### config.mk
export PLATFORM = asap7
export DESIGN_NAME = clause_vote_eval_flat
export DESIGN_NICKNAME = d
export VERILOG_FILES = /design/src/rtl/clause_vote_eval_if.sv /design/src/rtl/clause_vote_eval.sv /design/src/flat_wrapper.sv
export SDC_FILE = /design/constraint.sdc
export NUM_CORES = 1
export LEC_CHECK = 0
export BUFFER_PORTS_ARGS = -buffer_cell BUFx2_ASAP7_75t_R
export CORE_AREA = 1 1 17.8 13
export CORNER = BC
export DETAILED_ROUTE_END_ITERATION = 8
export DIE_AREA = 0 0 18.8 14
export HOLD_SLACK_MARGIN = 15.0
export PLACE_DENSITY = 0.79
export SLEW_MARGIN = 20
export SYNTH_ARGS = -nofsm -noshare
export SYNTH_HDL_FRONTEND = slang
export SYNTH_SLANG_ARGS = --single-unit
### constraint.sdc
# times in ps, capacitances in fF
create_clock -name clk -period 390 [get_ports clk]
set_input_delay 0 -clock clk [delete_from_list [all_inputs] [get_ports clk]]
set_output_delay 0 -clock clk [all_outputs]
set_load 5 [all_outputs]
### src/rtl/clause_vote_eval_if.sv
// Bundles the request/result signals exchanged between the storage side and the
// clause evaluator; the storage side is the master and the evaluator is the slave.
interface clause_vote_eval_if #(
  parameter int CLAUSE_NUM   = 4,
  parameter int LITERAL_NUM  = 8,
  parameter int STATE_WIDTH  = 8,
  parameter int WEIGHT_WIDTH = 8,
  parameter int SCORE_WIDTH  = 16
);
  logic                                       start;
  logic [LITERAL_NUM-1:0]                     literals;
  logic [CLAUSE_NUM*LITERAL_NUM*STATE_WIDTH-1:0] state_in;
  logic [CLAUSE_NUM*WEIGHT_WIDTH-1:0]         weight_in;
  logic                                       busy;
  logic                                       done;
  logic [CLAUSE_NUM-1:0]                      conjunction_result;
  logic [CLAUSE_NUM*LITERAL_NUM-1:0]          actions;
  logic [SCORE_WIDTH-1:0]                     score;

  modport master (
    output start, literals, state_in, weight_in,
    input  busy, done, conjunction_result, actions, score
  );

  modport slave (
    input  start, literals, state_in, weight_in,
    output busy, done, conjunction_result, actions, score
  );
endinterface

### src/rtl/clause_vote_eval.sv
// Evaluates one clause per cycle against a captured literal vector and accumulates
// the saturating signed weighted class vote (even clauses vote +, odd clauses vote -).
module clause_vote_eval #(
  parameter int CLAUSE_NUM   = 4,
  parameter int LITERAL_NUM  = 8,
  parameter int STATE_WIDTH  = 8,
  parameter int WEIGHT_WIDTH = 8,
  parameter int SCORE_WIDTH  = 16
) (
  input logic              clk,
  input logic              rst,
  clause_vote_eval_if.slave bus
);
  localparam logic [1:0] ST_IDLE = 2'd0;
  localparam logic [1:0] ST_EVAL = 2'd1;
  localparam logic [1:0] ST_DONE = 2'd2;

  localparam int IDX_W = (CLAUSE_NUM > 1) ? $clog2(CLAUSE_NUM) : 1;
  localparam int SUM_W = ((SCORE_WIDTH > WEIGHT_WIDTH) ? SCORE_WIDTH : WEIGHT_WIDTH) + 2;
  localparam logic [IDX_W-1:0] LAST_IDX = IDX_W'(CLAUSE_NUM - 1);
  localparam logic signed [SUM_W-1:0] SAT_MAX =
    {{(SUM_W-SCORE_WIDTH+1){1'b0}}, {(SCORE_WIDTH-1){1'b1}}};
  localparam logic signed [SUM_W-1:0] SAT_MIN =
    {{(SUM_W-SCORE_WIDTH+1){1'b1}}, {(SCORE_WIDTH-1){1'b0}}};

  logic [1:0]                        fsm;
  logic [IDX_W-1:0]                  idx;
  logic [LITERAL_NUM-1:0]            lit_q;
  logic [CLAUSE_NUM*WEIGHT_WIDTH-1:0] weight_q;
  logic [CLAUSE_NUM-1:0]             conj_q;
  logic [CLAUSE_NUM*LITERAL_NUM-1:0] act_q;
  logic [SCORE_WIDTH-1:0]            score_q;

  logic [CLAUSE_NUM*LITERAL_NUM-1:0] in_msb;
  logic                              unused_state_lsbs;
  logic [LITERAL_NUM-1:0]            cur_inc;
  logic [WEIGHT_WIDTH-1:0]           cur_w;
  logic                              fire;
  logic signed [SUM_W-1:0]           ext_score;
  logic signed [SUM_W-1:0]           ext_w;
  logic signed [SUM_W-1:0]           sum;
  logic [SCORE_WIDTH-1:0]            score_next;

  // Only the state MSB (the include action) matters, so the capture keeps just that image.
  always_comb begin
    in_msb = '0;
    unused_state_lsbs = 1'b0;
    for (int i = 0; i < CLAUSE_NUM*LITERAL_NUM; i++) begin
      in_msb[i] = bus.state_in[i*STATE_WIDTH + STATE_WIDTH - 1];
      unused_state_lsbs = unused_state_lsbs ^ (^bus.state_in[i*STATE_WIDTH +: STATE_WIDTH]);
    end
  end

  always_comb begin
    cur_inc = '0;
    cur_w   = '0;
    for (int c = 0; c < CLAUSE_NUM; c++) begin
      if (idx == IDX_W'(c)) begin
        cur_inc = act_q[c*LITERAL_NUM +: LITERAL_NUM];
        cur_w   = weight_q[c*WEIGHT_WIDTH +: WEIGHT_WIDTH];
      end
    end
  end

  // An empty clause never fires; otherwise every included literal must be 1.
  assign fire = (|cur_inc) && ((cur_inc & ~lit_q) == '0);

  always_comb begin
    ext_score = {{(SUM_W-SCORE_WIDTH){score_q[SCORE_WIDTH-1]}}, score_q};
    ext_w     = {{(SUM_W-WEIGHT_WIDTH){1'b0}}, cur_w};
    sum       = idx[0] ? (ext_score - ext_w) : (ext_score + ext_w);
    if (sum > SAT_MAX)
      score_next = SAT_MAX[SCORE_WIDTH-1:0];
    else if (sum < SAT_MIN)
      score_next = SAT_MIN[SCORE_WIDTH-1:0];
    else
      score_next = sum[SCORE_WIDTH-1:0];
  end

  always_ff @(posedge clk) begin
    if (rst) begin
      fsm      <= ST_IDLE;
      idx      <= '0;
      lit_q    <= '0;
      weight_q <= '0;
      conj_q   <= '0;
      act_q    <= '0;
      score_q  <= '0;
    end else begin
      case (fsm)
        ST_IDLE: begin
          if (bus.start) begin
            lit_q    <= bus.literals;
            weight_q <= bus.weight_in;
            act_q    <= in_msb;
            conj_q   <= '0;
            score_q  <= '0;
            idx      <= '0;
            fsm      <= ST_EVAL;
          end
        end
        ST_EVAL: begin
          conj_q[idx] <= fire;
          if (fire)
            score_q <= score_next;
          if (idx == LAST_IDX)
            fsm <= ST_DONE;
          else
            idx <= idx + IDX_W'(1);
        end
        ST_DONE: fsm <= ST_IDLE;
        default: fsm <= ST_IDLE;
      endcase
    end
  end

  assign bus.busy               = (fsm == ST_EVAL) || (fsm == ST_DONE);
  assign bus.done               = (fsm == ST_DONE);
  assign bus.conjunction_result = conj_q;
  assign bus.actions            = act_q;
  assign bus.score              = score_q;
endmodule

### src/flat_wrapper.sv
// flat-port wrapper written by rule: the top's interface ports become plain ports
module clause_vote_eval_flat 
#(
  parameter int CLAUSE_NUM   = 4,
  parameter int LITERAL_NUM  = 8,
  parameter int STATE_WIDTH  = 8,
  parameter int WEIGHT_WIDTH = 8,
  parameter int SCORE_WIDTH  = 16
)
  (clk, rst, bus_start, bus_literals, bus_state_in, bus_weight_in, bus_busy, bus_done, bus_conjunction_result, bus_actions, bus_score);
  clause_vote_eval_if #(.CLAUSE_NUM(CLAUSE_NUM), .LITERAL_NUM(LITERAL_NUM), .STATE_WIDTH(STATE_WIDTH), .WEIGHT_WIDTH(WEIGHT_WIDTH), .SCORE_WIDTH(SCORE_WIDTH)) bus_i ();
  input logic clk;
  input logic rst;
  input wire logic [$bits(bus_i.start)-1:0] bus_start;
  input wire logic [$bits(bus_i.literals)-1:0] bus_literals;
  input wire logic [$bits(bus_i.state_in)-1:0] bus_state_in;
  input wire logic [$bits(bus_i.weight_in)-1:0] bus_weight_in;
  output wire logic [$bits(bus_i.busy)-1:0] bus_busy;
  output wire logic [$bits(bus_i.done)-1:0] bus_done;
  output wire logic [$bits(bus_i.conjunction_result)-1:0] bus_conjunction_result;
  output wire logic [$bits(bus_i.actions)-1:0] bus_actions;
  output wire logic [$bits(bus_i.score)-1:0] bus_score;
  assign bus_i.start = bus_start;
  assign bus_i.literals = bus_literals;
  assign bus_i.state_in = bus_state_in;
  assign bus_i.weight_in = bus_weight_in;
  assign bus_busy = bus_i.busy;
  assign bus_done = bus_i.done;
  assign bus_conjunction_result = bus_i.conjunction_result;
  assign bus_actions = bus_i.actions;
  assign bus_score = bus_i.score;
  clause_vote_eval #(.CLAUSE_NUM(CLAUSE_NUM), .LITERAL_NUM(LITERAL_NUM), .STATE_WIDTH(STATE_WIDTH), .WEIGHT_WIDTH(WEIGHT_WIDTH), .SCORE_WIDTH(SCORE_WIDTH)) u_core (.clk(clk), .rst(rst), .bus(bus_i));
endmodule
==> flow_summary_export.csv, run 1 <==
group,metric,value,unit
yosys,synth.avg_cell_area,0.125,sq um
layout,design_area,119,sq um
detailed_routing,dr.pass1.iters,5,
clocking,cts_buffers,9,
floorplanning,fp.dieArea,263,sq um
floorplanning,core,199,sq um
sta,finClkSkew,6.32,ps
sta,timing.hold.ws,17.2,ps
sta,setup_slack,-43.4,ps
floorplanning,initial_utilization,41.9,%
floorplanning,die_w,18.8,um
layout,layout-drive-gt1-share,65.9,%
setup_path,worst-path-buf-inv,2,
global_route,grt_pass1_vias,6879,
power,p_per_area,9570,nW/um^2
detailed_routing,drc_errors,0,
place,portBuffers,128,
clocking,cts_tree,"built",
floorplanning,num_rows,44,
place,post_dp_cell_area,96.3,sq um
yosys,synth_cell_type_count,43,
global_route,grt_pass1_wl,3320,um
yosys,synth_warnings,1,
clocking,h-tree-depth,3,
setup_path,arrival,476,ps
global_route,grt_overflow,0,
setup_path,critPathLaunchType,"register",
sta,rsz0062_at_grt,"yes",
sta,finalSetupTns,-587,ps
detailed_routing,routed_wl,2380,um
sta,timing.fmax,2.31,GHz
worst_hold_path,worst_hold_path_type,"input port to register",
outcome,status,"finished, violations left",
yosys,syn-num-nets,969,
power,leakage,82.3,nW
yosys,synth_ff_type,"DFFHQNx1",
floorplanning,fp.dieH,14,um
clocking,clk_path_buf_depth,2,
detailed_routing,vias,8099,
setup_path,critical_path.cell_chain,"BUFx3 -> NAND2x1 -> OA211x2 -> OR2x2 -> XNOR2x2 -> FAx1 -> NAND2x1 -> OA21x2 -> OR4x1 -> MAJx2 -> OR4x1 -> OA211x2 -> OA21x2 -> NOR3x1 -> BUFx3 -> AO21x1 -> OA21x2",
global_route,grt_max_degree,55,
layout,syn2layout_area_growth,43.2,%
yosys,async_flop_share,0,%
outcome,violations,"setup timing",
clocking,clk_latency,53,ps
sta,drv_slew,0,
detailed_routing,wl_per_cell,2.00,um
place,gp_congestion,0.571,
layout,antennaDiodeCount,0,
detailed_routing,routed_via_density,6.80,
clocking,clkTransAtPathRegs,24,ps
place,place_ws,-46.7,ps
sta,finalCritPeriodShare,111,%
setup_path,path_delay_family,"compound AO/OA/AOI/OAI gates",
setup_path,critical_path_required,433,ps
detailed_routing,drt_iter0_markers,186,
clocking,cts-root-buf,"BUFx4",
layout,layout_commonest_cell,"BUFx2",
floorplanning,num_io_pins,353,
setup_path,criticalPathCategory,"register to register",
sta,fin_crit,433,ps
layout,mostFrequentLayoutCells,"BUFx2 (412), OA211x2 (96), DFFHQNx1 (95)",
place,dp_hpwl,1460,um
layout,nets,1400,
global_route,grt.total_usage,9.85,%
setup_path,cp_slowest_cell,"DFFHQNx2",
setup_path,critical_path_peak_fanout,16,
sta,finalSetupViolCount,16,
detailed_routing,drtAntennaViolNets,0,
power,vdd_drop_max,0.00268,V
layout,fin_cells,1191,
run,cap_viol_max_count,0,
yosys,synth_area,83.2,sq um
yosys,synth_seq_cells,96,
sta,worstMarginPinSlew,120,ps
setup_path,path_common_cell,"OA21x2",
yosys,synthCells,667,
clocking,cts_sinks,96,
sta,slew_headroom,62.6,%
setup_path,max_stage_delay,57,ps
place,dpl.cell_count,887,
setup_path,end_kind,"register",
yosys,seq_area_frac_synth,33.6,%
sta,hold_violations,0,
==> per-layer routing <==
metal	wire, um	vias up	global-route usage (%)
M1	-	3174	-
M2	907	4264	24.5
M3	1160	565	18.6
M4	252	96	3.06
M5	61	0	1.79
M6	0	0	0
M7	0	-	0
==> registers in the layout, summed over array words and instances, names as in the netlist <==
name and flops:
u_core.bus.actions 32, u_core.weight_q 32, u_core.bus.score 16, u_core.lit_q 8, u_core.bus.conjunction_result 4, u_core.fsm 2, u_core.idx 2
==> Yosys cell counts, drive strengths merged, types with 3 or more instances <==
cell	number	share of area (%)
AND3	13	1.4
MAJ	5	0.79
AO21	37	3.9
XOR2	4	0.77
OR2	50	5.3
OR3	15	1.6
OR4	10	1.2
AND2	22	2.5
AOI211	5	1.1
NAND3	5	0.96
XNOR2	15	2.9
AO211	4	1.1
FA	3	0.74
DFFHQN	96	34
AOI21	4	0.56
OAI21	9	1.3
BUF	53	4.9
OAI22	3	0.53
OA33	3	0.53
OR5	5	0.70
AND4	8	0.98
INV	74	3.9
OA21	27	3.3
NOR2	25	2.6
NAND2	58	6.2
AO221	4	0.70
OA211	96	13
AO32	4	0.56
==> report_power, final <==
part           internal, mW  total (mW)  switching (mW)
Clock                0.0777       0.230           0.153
Sequential            0.404       0.426          0.0220
Combinational         0.267       0.484           0.218
Total                 0.749        1.14           0.393
==> kinds of logic (layout without fill, tap and decap cells) <==
logic type | Yosys count | in the layout | synth area share, %
simple gates | 213 | 213 | 23.7
compound gates | 204 | 204 | 28.6
buf+inv | 127 | 563 | 8.85
flops | 96 | 96 | 33.6
xor+xnor | 19 | 19 | 3.66
fa+ha+maj | 8 | 8 | 1.52
==> cell type report <==
cell class / instances / area, sq um
Clock buffer: 10 / 1.04
Clock inverter: 6 / 0.729
Fill cell: 921 / 79.6
Inverter: 74 / 3.27
Multi-Input combinational cell: 444 / 48.0
Sequential cell: 96 / 28.0
Tap cell: 88 / 2.57
Timing Repair Buffer: 473 / 35.7
==> worst register-to-register path: cells and delay by family, from the launching register on <==
family	cells	stage delay (ps)
xor+xnor	1	28
buf+inv	2	52
simple gates	6	117
flops	1	57
fa+ha+maj	2	46
compound gates	6	125
==> path summary, 6_finish.rpt <==
path	end	from	slack, ps	cells after the start
setup / recovery	u_core.bus.score[6]$_SDFFE_PP0P_	u_core.idx[1]$_SDFFE_PP0P_	-43	17
hold / removal	u_core.lit_q[7]$_SDFFE_PP0P_	bus_literals[7]	17	6
setup reg to reg	u_core.bus.score[6]$_SDFFE_PP0P_	u_core.idx[1]$_SDFFE_PP0P_	-43	17
hold reg to reg	u_core.bus.conjunction_result[1]$_SDFFE_PP0P_	u_core.bus.conjunction_result[1]$_SDFFE_PP0P_	49	2
==> per-stage QoR <==
step	utilization, %	power (mW)
after floorplan	-	0.760
after global placement	48.4	0.844
after detailed placement	48.4	0.846
after CTS	56.2	1.11
after global routing	60.0	1.17
final	60.0	1.14
==> what timing repair did <==
action	CTS	global route
endpoints found under the setup margin	16	16
hold endpoints to repair	81	44
pin swaps	1	0
hold buffers	184	100
resized for setup	1	1
setup buffers	3	1
Note: power is estimated with default switching activity, not from simulation.
==> inputs of run 2 (changes only) <==
- BUFFER_PORTS_ARGS: -buffer_cell BUFx2_ASAP7_75t_R -> -buffer_cell BUFx4_ASAP7_75t_R
==> run 2 against run 1 <==
The flow still finishes with violations (setup timing). Fmax increased by 0.21%. Critical path depth rose by 2. Cell area is 2.5% higher. Total power is 2.2% higher. First-iteration DRC count rose by 15%. Highest routed layer unchanged. Worst setup slack improved by 0.93 ps. Clock skew is 1.3 ps lower. Global-route usage rose by 0.062 points. Largest power group unchanged.
==> flow_summary_export.csv, run 2 (synthesized netlist as in run 1, its figures left out) <==
group,metric,value,unit
power,vdd_drop_max,0.00357,V
sta,hold_violations,0,
detailed_routing,routed_via_density,6.80,
sta,rsz0062_at_grt,"yes",
sta,worstMarginPinSlew,159,ps
power,p_per_area,9550,nW/um^2
detailed_routing,routed_wl,2290,um
clocking,h-tree-depth,3,
setup_path,arrival,475,ps
sta,timing.hold.ws,20.7,ps
setup_path,critical_path_required,432,ps
setup_path,cp_slowest_cell,"DFFHQNx2",
worst_hold_path,worst_hold_path_type,"input port to register",
clocking,cts_sinks,96,
sta,setup_slack,-42.5,ps
layout,design_area,122,sq um
global_route,grt_pass1_wl,3370,um
sta,fin_crit,433,ps
clocking,clk_path_buf_depth,2,
run,cap_viol_max_count,0,
setup_path,critical_path_peak_fanout,6,
sta,finalSetupViolCount,16,
clocking,cts_tree,"built",
setup_path,end_kind,"register",
sta,timing.fmax,2.31,GHz
place,post_dp_cell_area,99.7,sq um
floorplanning,initial_utilization,41.9,%
floorplanning,num_io_pins,353,
detailed_routing,drc_errors,0,
detailed_routing,drtAntennaViolNets,0,
setup_path,critPathLaunchType,"register",
sta,slew_headroom,50.3,%
clocking,clk_latency,51,ps
floorplanning,fp.dieArea,263,sq um
power,leakage,85.8,nW
sta,drv_slew,0,
global_route,grt_overflow,0,
place,dpl.cell_count,883,
place,place_ws,-43.5,ps
layout,nFillCells,909,
floorplanning,core,199,sq um
detailed_routing,wl_per_cell,1.97,um
outcome,violations,"setup timing",
global_route,grt.total_usage,9.91,%
global_route,grt_pass1_vias,6932,
outcome,status,"finished, violations left",
layout,nets,1370,
layout,mostFrequentLayoutCells,"BUFx2 (256), BUFx4 (137), OA211x2 (96)",
place,gp_congestion,0.575,
detailed_routing,vias,7889,
setup_path,max_stage_delay,51,ps
layout,layout_commonest_cell,"BUFx2",
detailed_routing,drt_iter0_markers,214,
clocking,cts-root-buf,"BUFx4",
floorplanning,fp.dieH,14,um
detailed_routing,dr.pass1.iters,4,
clocking,clkTransAtPathRegs,24,ps
clocking,cts_buffers,9,
place,dp_hpwl,1450,um
place,portBuffers,128,
setup_path,worst-path-buf-inv,3,
layout,antennaDiodeCount,0,
layout,layout-drive-gt1-share,65.0,%
setup_path,path_common_cell,"NAND2x1",
layout,syn2layout_area_growth,46.8,%
floorplanning,num_rows,44,
power,power,1.17,mW
setup_path,path_delay_family,"simple AND/OR/NAND/NOR gates",
floorplanning,die_w,18.8,um
setup_path,criticalPathCategory,"register to register",
layout,fin_cells,1161,
global_route,grt_max_degree,62,
sta,finClkSkew,4.99,ps
sta,finalCritPeriodShare,111,%
setup_path,critical_path.cell_chain,"BUFx6f -> NAND2x1 -> OA211x2 -> OR4x2 -> NAND2x1 -> XNOR2x2 -> FAx1 -> NAND2x1 -> OA21x2 -> OR4x1 -> MAJx2 -> OR4x1 -> OA211x2 -> BUFx3 -> AOI21x1 -> BUFx6f -> AND3x1 -> AO21x1 -> OA21x2",
-- run 2: worst paths after layout --
kind                                                                 endpoint                                          start  slack [ps]  cells past startpoint
worst min-delay path                         u_core.weight_q[11]$_SDFFE_PP0P_                              bus_weight_in[11]          21                      6
worst max register to register               u_core.bus.score[5]$_SDFFE_PP0P_                     u_core.idx[1]$_SDFFE_PP0P_         -43                     19
worst max-delay path                         u_core.bus.score[5]$_SDFFE_PP0P_                     u_core.idx[1]$_SDFFE_PP0P_         -43                     19
worst min register to register  u_core.bus.conjunction_result[1]$_SDFFE_PP0P_  u_core.bus.conjunction_result[1]$_SDFFE_PP0P_          50                      2
-- run 2: routing by layer --
layer,wire [um],GRT usage (%),vias to the layer above,share of wire (%)
M6,0,0,0,0
M7,0,0,-,0
M1,-,-,3114,-
M5,66,1.92,0,2.9
M3,1080,18.1,519,47
M4,243,3.24,78,11
M2,902,25.2,4178,39
-- run 2: through the flow --
step,TNS (ps),utilization [%]
3_3_place_gp,-562,50.1
4_1_cts,-567,58.8
5_1_grt,-772,61.4
2_1_floorplan,-713,-
6_report,-617,61.4
3_5_place_dp,-639,50.1
-- run 2: power by group --
group	internal [mW]	switching, mW
logic	0.279	0.215
clock network	0.104	0.142
registers	0.404	0.0218
total	0.788	0.379
-- run 2: final cells by class --
type                            instances  area [sq um]  area share (%)
Timing Repair Buffer                  442          37.4            30.6
Tap cell                               88          2.57            2.10
Clock buffer                           11          1.43            1.17
Inverter                               74          3.27            2.67
Multi-Input combinational cell        445          48.4            39.6
Clock inverter                          5          1.14           0.931
Sequential cell                        96          28.0            22.9
-- run 2: worst register-to-register path: stages (launching register included) --
cell and delay [ps]:
DFFHQNx2 51, BUFx6f 18, NAND2x1 7, OA211x2 28, OR4x2 31, NAND2x1 10
XNOR2x2 27, FAx1 22, NAND2x1 14, OA21x2 17, OR4x1 27, MAJx2 23
OR4x1 26, OA211x2 30, BUFx3 17, AOI21x1 15, BUFx6f 18, AND3x1 18
AO21x1 12, OA21x2 15
-- run 2: what timing repair did --
item                                   in CTS  in global routing
endpoints found under the hold margin      81                 44
resized for setup                           5                  0
setup buffers                               6                  0
cloned                                      1                  0
pin swaps                                   8                  3
hold buffers                              183                 72
setup endpoints to repair                  16                 16
==> inputs of run 3 (changes only) <==
- SETUP_SLACK_MARGIN: default -> 10.0
==> run 3 against run 2 <==
Utilization is essentially flat. Fmax up 0.27%. Sequential power is essentially flat. Die area is the same. The flow still finishes with violations (setup timing). Highest routed layer unchanged. Combinational power about the same. Cell count stayed put.
==> flow_summary_export.csv, run 3 (synthesized netlist as in run 1, its figures left out) <==
group,metric,value,unit
power,vdd_drop_max,0.00358,V
sta,finalSetupTns,-596,ps
outcome,status,"finished, violations left",
place,gp_congestion,0.575,
floorplanning,initial_utilization,41.9,%
clocking,cts_sinks,96,
sta,timing.fmax,2.32,GHz
detailed_routing,vias,7902,
sta,finalSetupViolCount,16,
global_route,grt_pass1_vias,6932,
detailed_routing,wl_per_cell,1.97,um
sta,fin_crit,431,ps
layout,antennaDiodeCount,0,
sta,timing.hold.ws,20.7,ps
place,portBuffers,128,
setup_path,arrival,474,ps
clocking,clk_path_buf_depth,2,
layout,nets,1370,
power,p_per_area,9550,nW/um^2
sta,worstMarginPinSlew,159,ps
layout,syn2layout_area_growth,46.8,%
detailed_routing,routed_via_density,6.81,
sta,drv_slew,0,
clocking,h-tree-depth,3,
clocking,cts-root-buf,"BUFx4",
clocking,cts_tree,"built",
clocking,clkTransAtPathRegs,24,ps
place,post_dp_cell_area,99.7,sq um
floorplanning,core,199,sq um
setup_path,criticalPathCategory,"register to register",
run,cap_viol_max_count,0,
global_route,grt_pass1_wl,3370,um
power,swShare,32.5,%
global_route,grt_max_degree,62,
power,seqPwrFrac,36.5,%
layout,mostFrequentLayoutCells,"BUFx2 (256), BUFx4 (137), OA211x2 (96)",
detailed_routing,routed_wl,2290,um
sta,finClkSkew,4.95,ps
power,leakage,85.8,nW
detailed_routing,drt_iter0_markers,206,
detailed_routing,drc_errors,0,
power,power_report.internal_total,788,uW
setup_path,critical_path_peak_fanout,6,
power,clkPwrFrac,21.1,%
floorplanning,fp.dieArea,263,sq um
sta,setup_slack,-41.4,ps
clocking,cts_buffers,9,
sta,slew_headroom,50.3,%
power,switchingPower,379,uW
setup_path,critical_path_required,433,ps
outcome,violations,"setup timing",
layout,final_util,61.4,%
floorplanning,num_rows,44,
setup_path,r2r_setup_slack,-41,ps
floorplanning,fp.dieH,14,um
detailed_routing,dr.pass1.iters,4,
place,dp_hpwl,1450,um
global_route,grt.total_usage,9.91,%
sta,hold_violations,0,
worst_hold_path,worst_hold_path_type,"input port to register",
layout,layout_commonest_cell,"BUFx2",
power,power,1.17,mW
layout,layout-drive-gt1-share,65.1,%
setup_path,critPathLaunchType,"register",
global_route,grt_overflow,0,
floorplanning,num_io_pins,353,
sta,finalCritPeriodShare,111,%
detailed_routing,drtAntennaViolNets,0,
floorplanning,die_w,18.8,um
setup_path,end_kind,"register",
power,power_frac_comb,42.4,%
layout,design_area,122,sq um
sta,rsz0062_at_grt,"yes",
clocking,clk_latency,51,ps
-- run 3: changes by cell type in the layout (fill, tap and decap cells not counted) --
cell | previous run | this run
OR4x2 | 1 | 2
OR4x1 | 9 | 8
-- run 3: final timing paths --
kind              depth (start not counted)                                          start                                             to
setup reg to reg                         19                     u_core.idx[1]$_SDFFE_PP0P_               u_core.bus.score[5]$_SDFFE_PP0P_
setup / recovery                         19                     u_core.idx[1]$_SDFFE_PP0P_               u_core.bus.score[5]$_SDFFE_PP0P_
hold / removal                            6                              bus_weight_in[13]               u_core.weight_q[13]$_SDFFE_PP0P_
hold reg to reg                           2  u_core.bus.conjunction_result[1]$_SDFFE_PP0P_  u_core.bus.conjunction_result[1]$_SDFFE_PP0P_
-- run 3: layer usage --
layer	vias up	routed length [um]	global-route usage, %
M1	3114	-	-
M2	4169	893	25.2
M3	539	1080	18.1
M4	80	247	3.24
M5	0	69	1.92
M6	0	0	0
M7	-	0	0
-- run 3: power groups by stage --
| stage | clock [mW] | sequential (mW) | combinational (mW) |
|---|---|---|---|
| 4_1_cts | 0.247 | 0.426 | 0.474 |
| 6_report | 0.246 | 0.426 | 0.495 |
| 5_1_grt | 0.258 | 0.428 | 0.513 |
| 3_5_place_dp | 0 | 0.440 | 0.422 |
| 3_3_place_gp | 0 | 0.440 | 0.420 |
| 2_1_floorplan | 0 | 0.436 | 0.324 |
-- run 3: worst max-delay path: stages, from the launching register on --
cell      delay (ps)
DFFHQNx2          51
BUFx6f            18
NAND2x1            6
OA211x2           28
OR4x2             31
NAND2x1           10
XNOR2x2           27
FAx1              22
NAND2x1           14
OA21x2            16
OR4x1             27
MAJx2             23
OR4x1             25
OA211x2           30
BUFx3             16
AOI21x1           14
BUFx6f            17
AND3x1            17
AO21x1            12
OA21x2            15
-- run 3: area by class of cell --
| cell class | instances | area (sq um) |
|---|---|---|
| fill | 913 | 76.7 |
| multi-input combinational | 445 | 48.4 |
| timing repair buffer | 442 | 37.4 |
| sequential | 96 | 28.0 |
| inverter | 74 | 3.27 |
| tap | 88 | 2.57 |
| clock buffer | 11 | 1.43 |
| clock inverter | 5 | 1.14 |
-- run 3: per-stage QoR --
step | std cells | worst slack, ps
2_1_floorplan | 667 | -57.3
3_3_place_gp | 883 | -39.1
3_5_place_dp | 883 | -43.5
4_1_cts | 1089 | -39.6
5_1_grt | 1161 | -51.8
6_report | 1161 | -41.4
-- run 3: what timing repair did --
item	CTS	global route
pin swaps	8	3
hold buffers	183	72
setup buffers	6	0
gates resized for setup	5	1
endpoints found under the setup margin	16	17
cloned	1	0
hold endpoints to repair	81	44
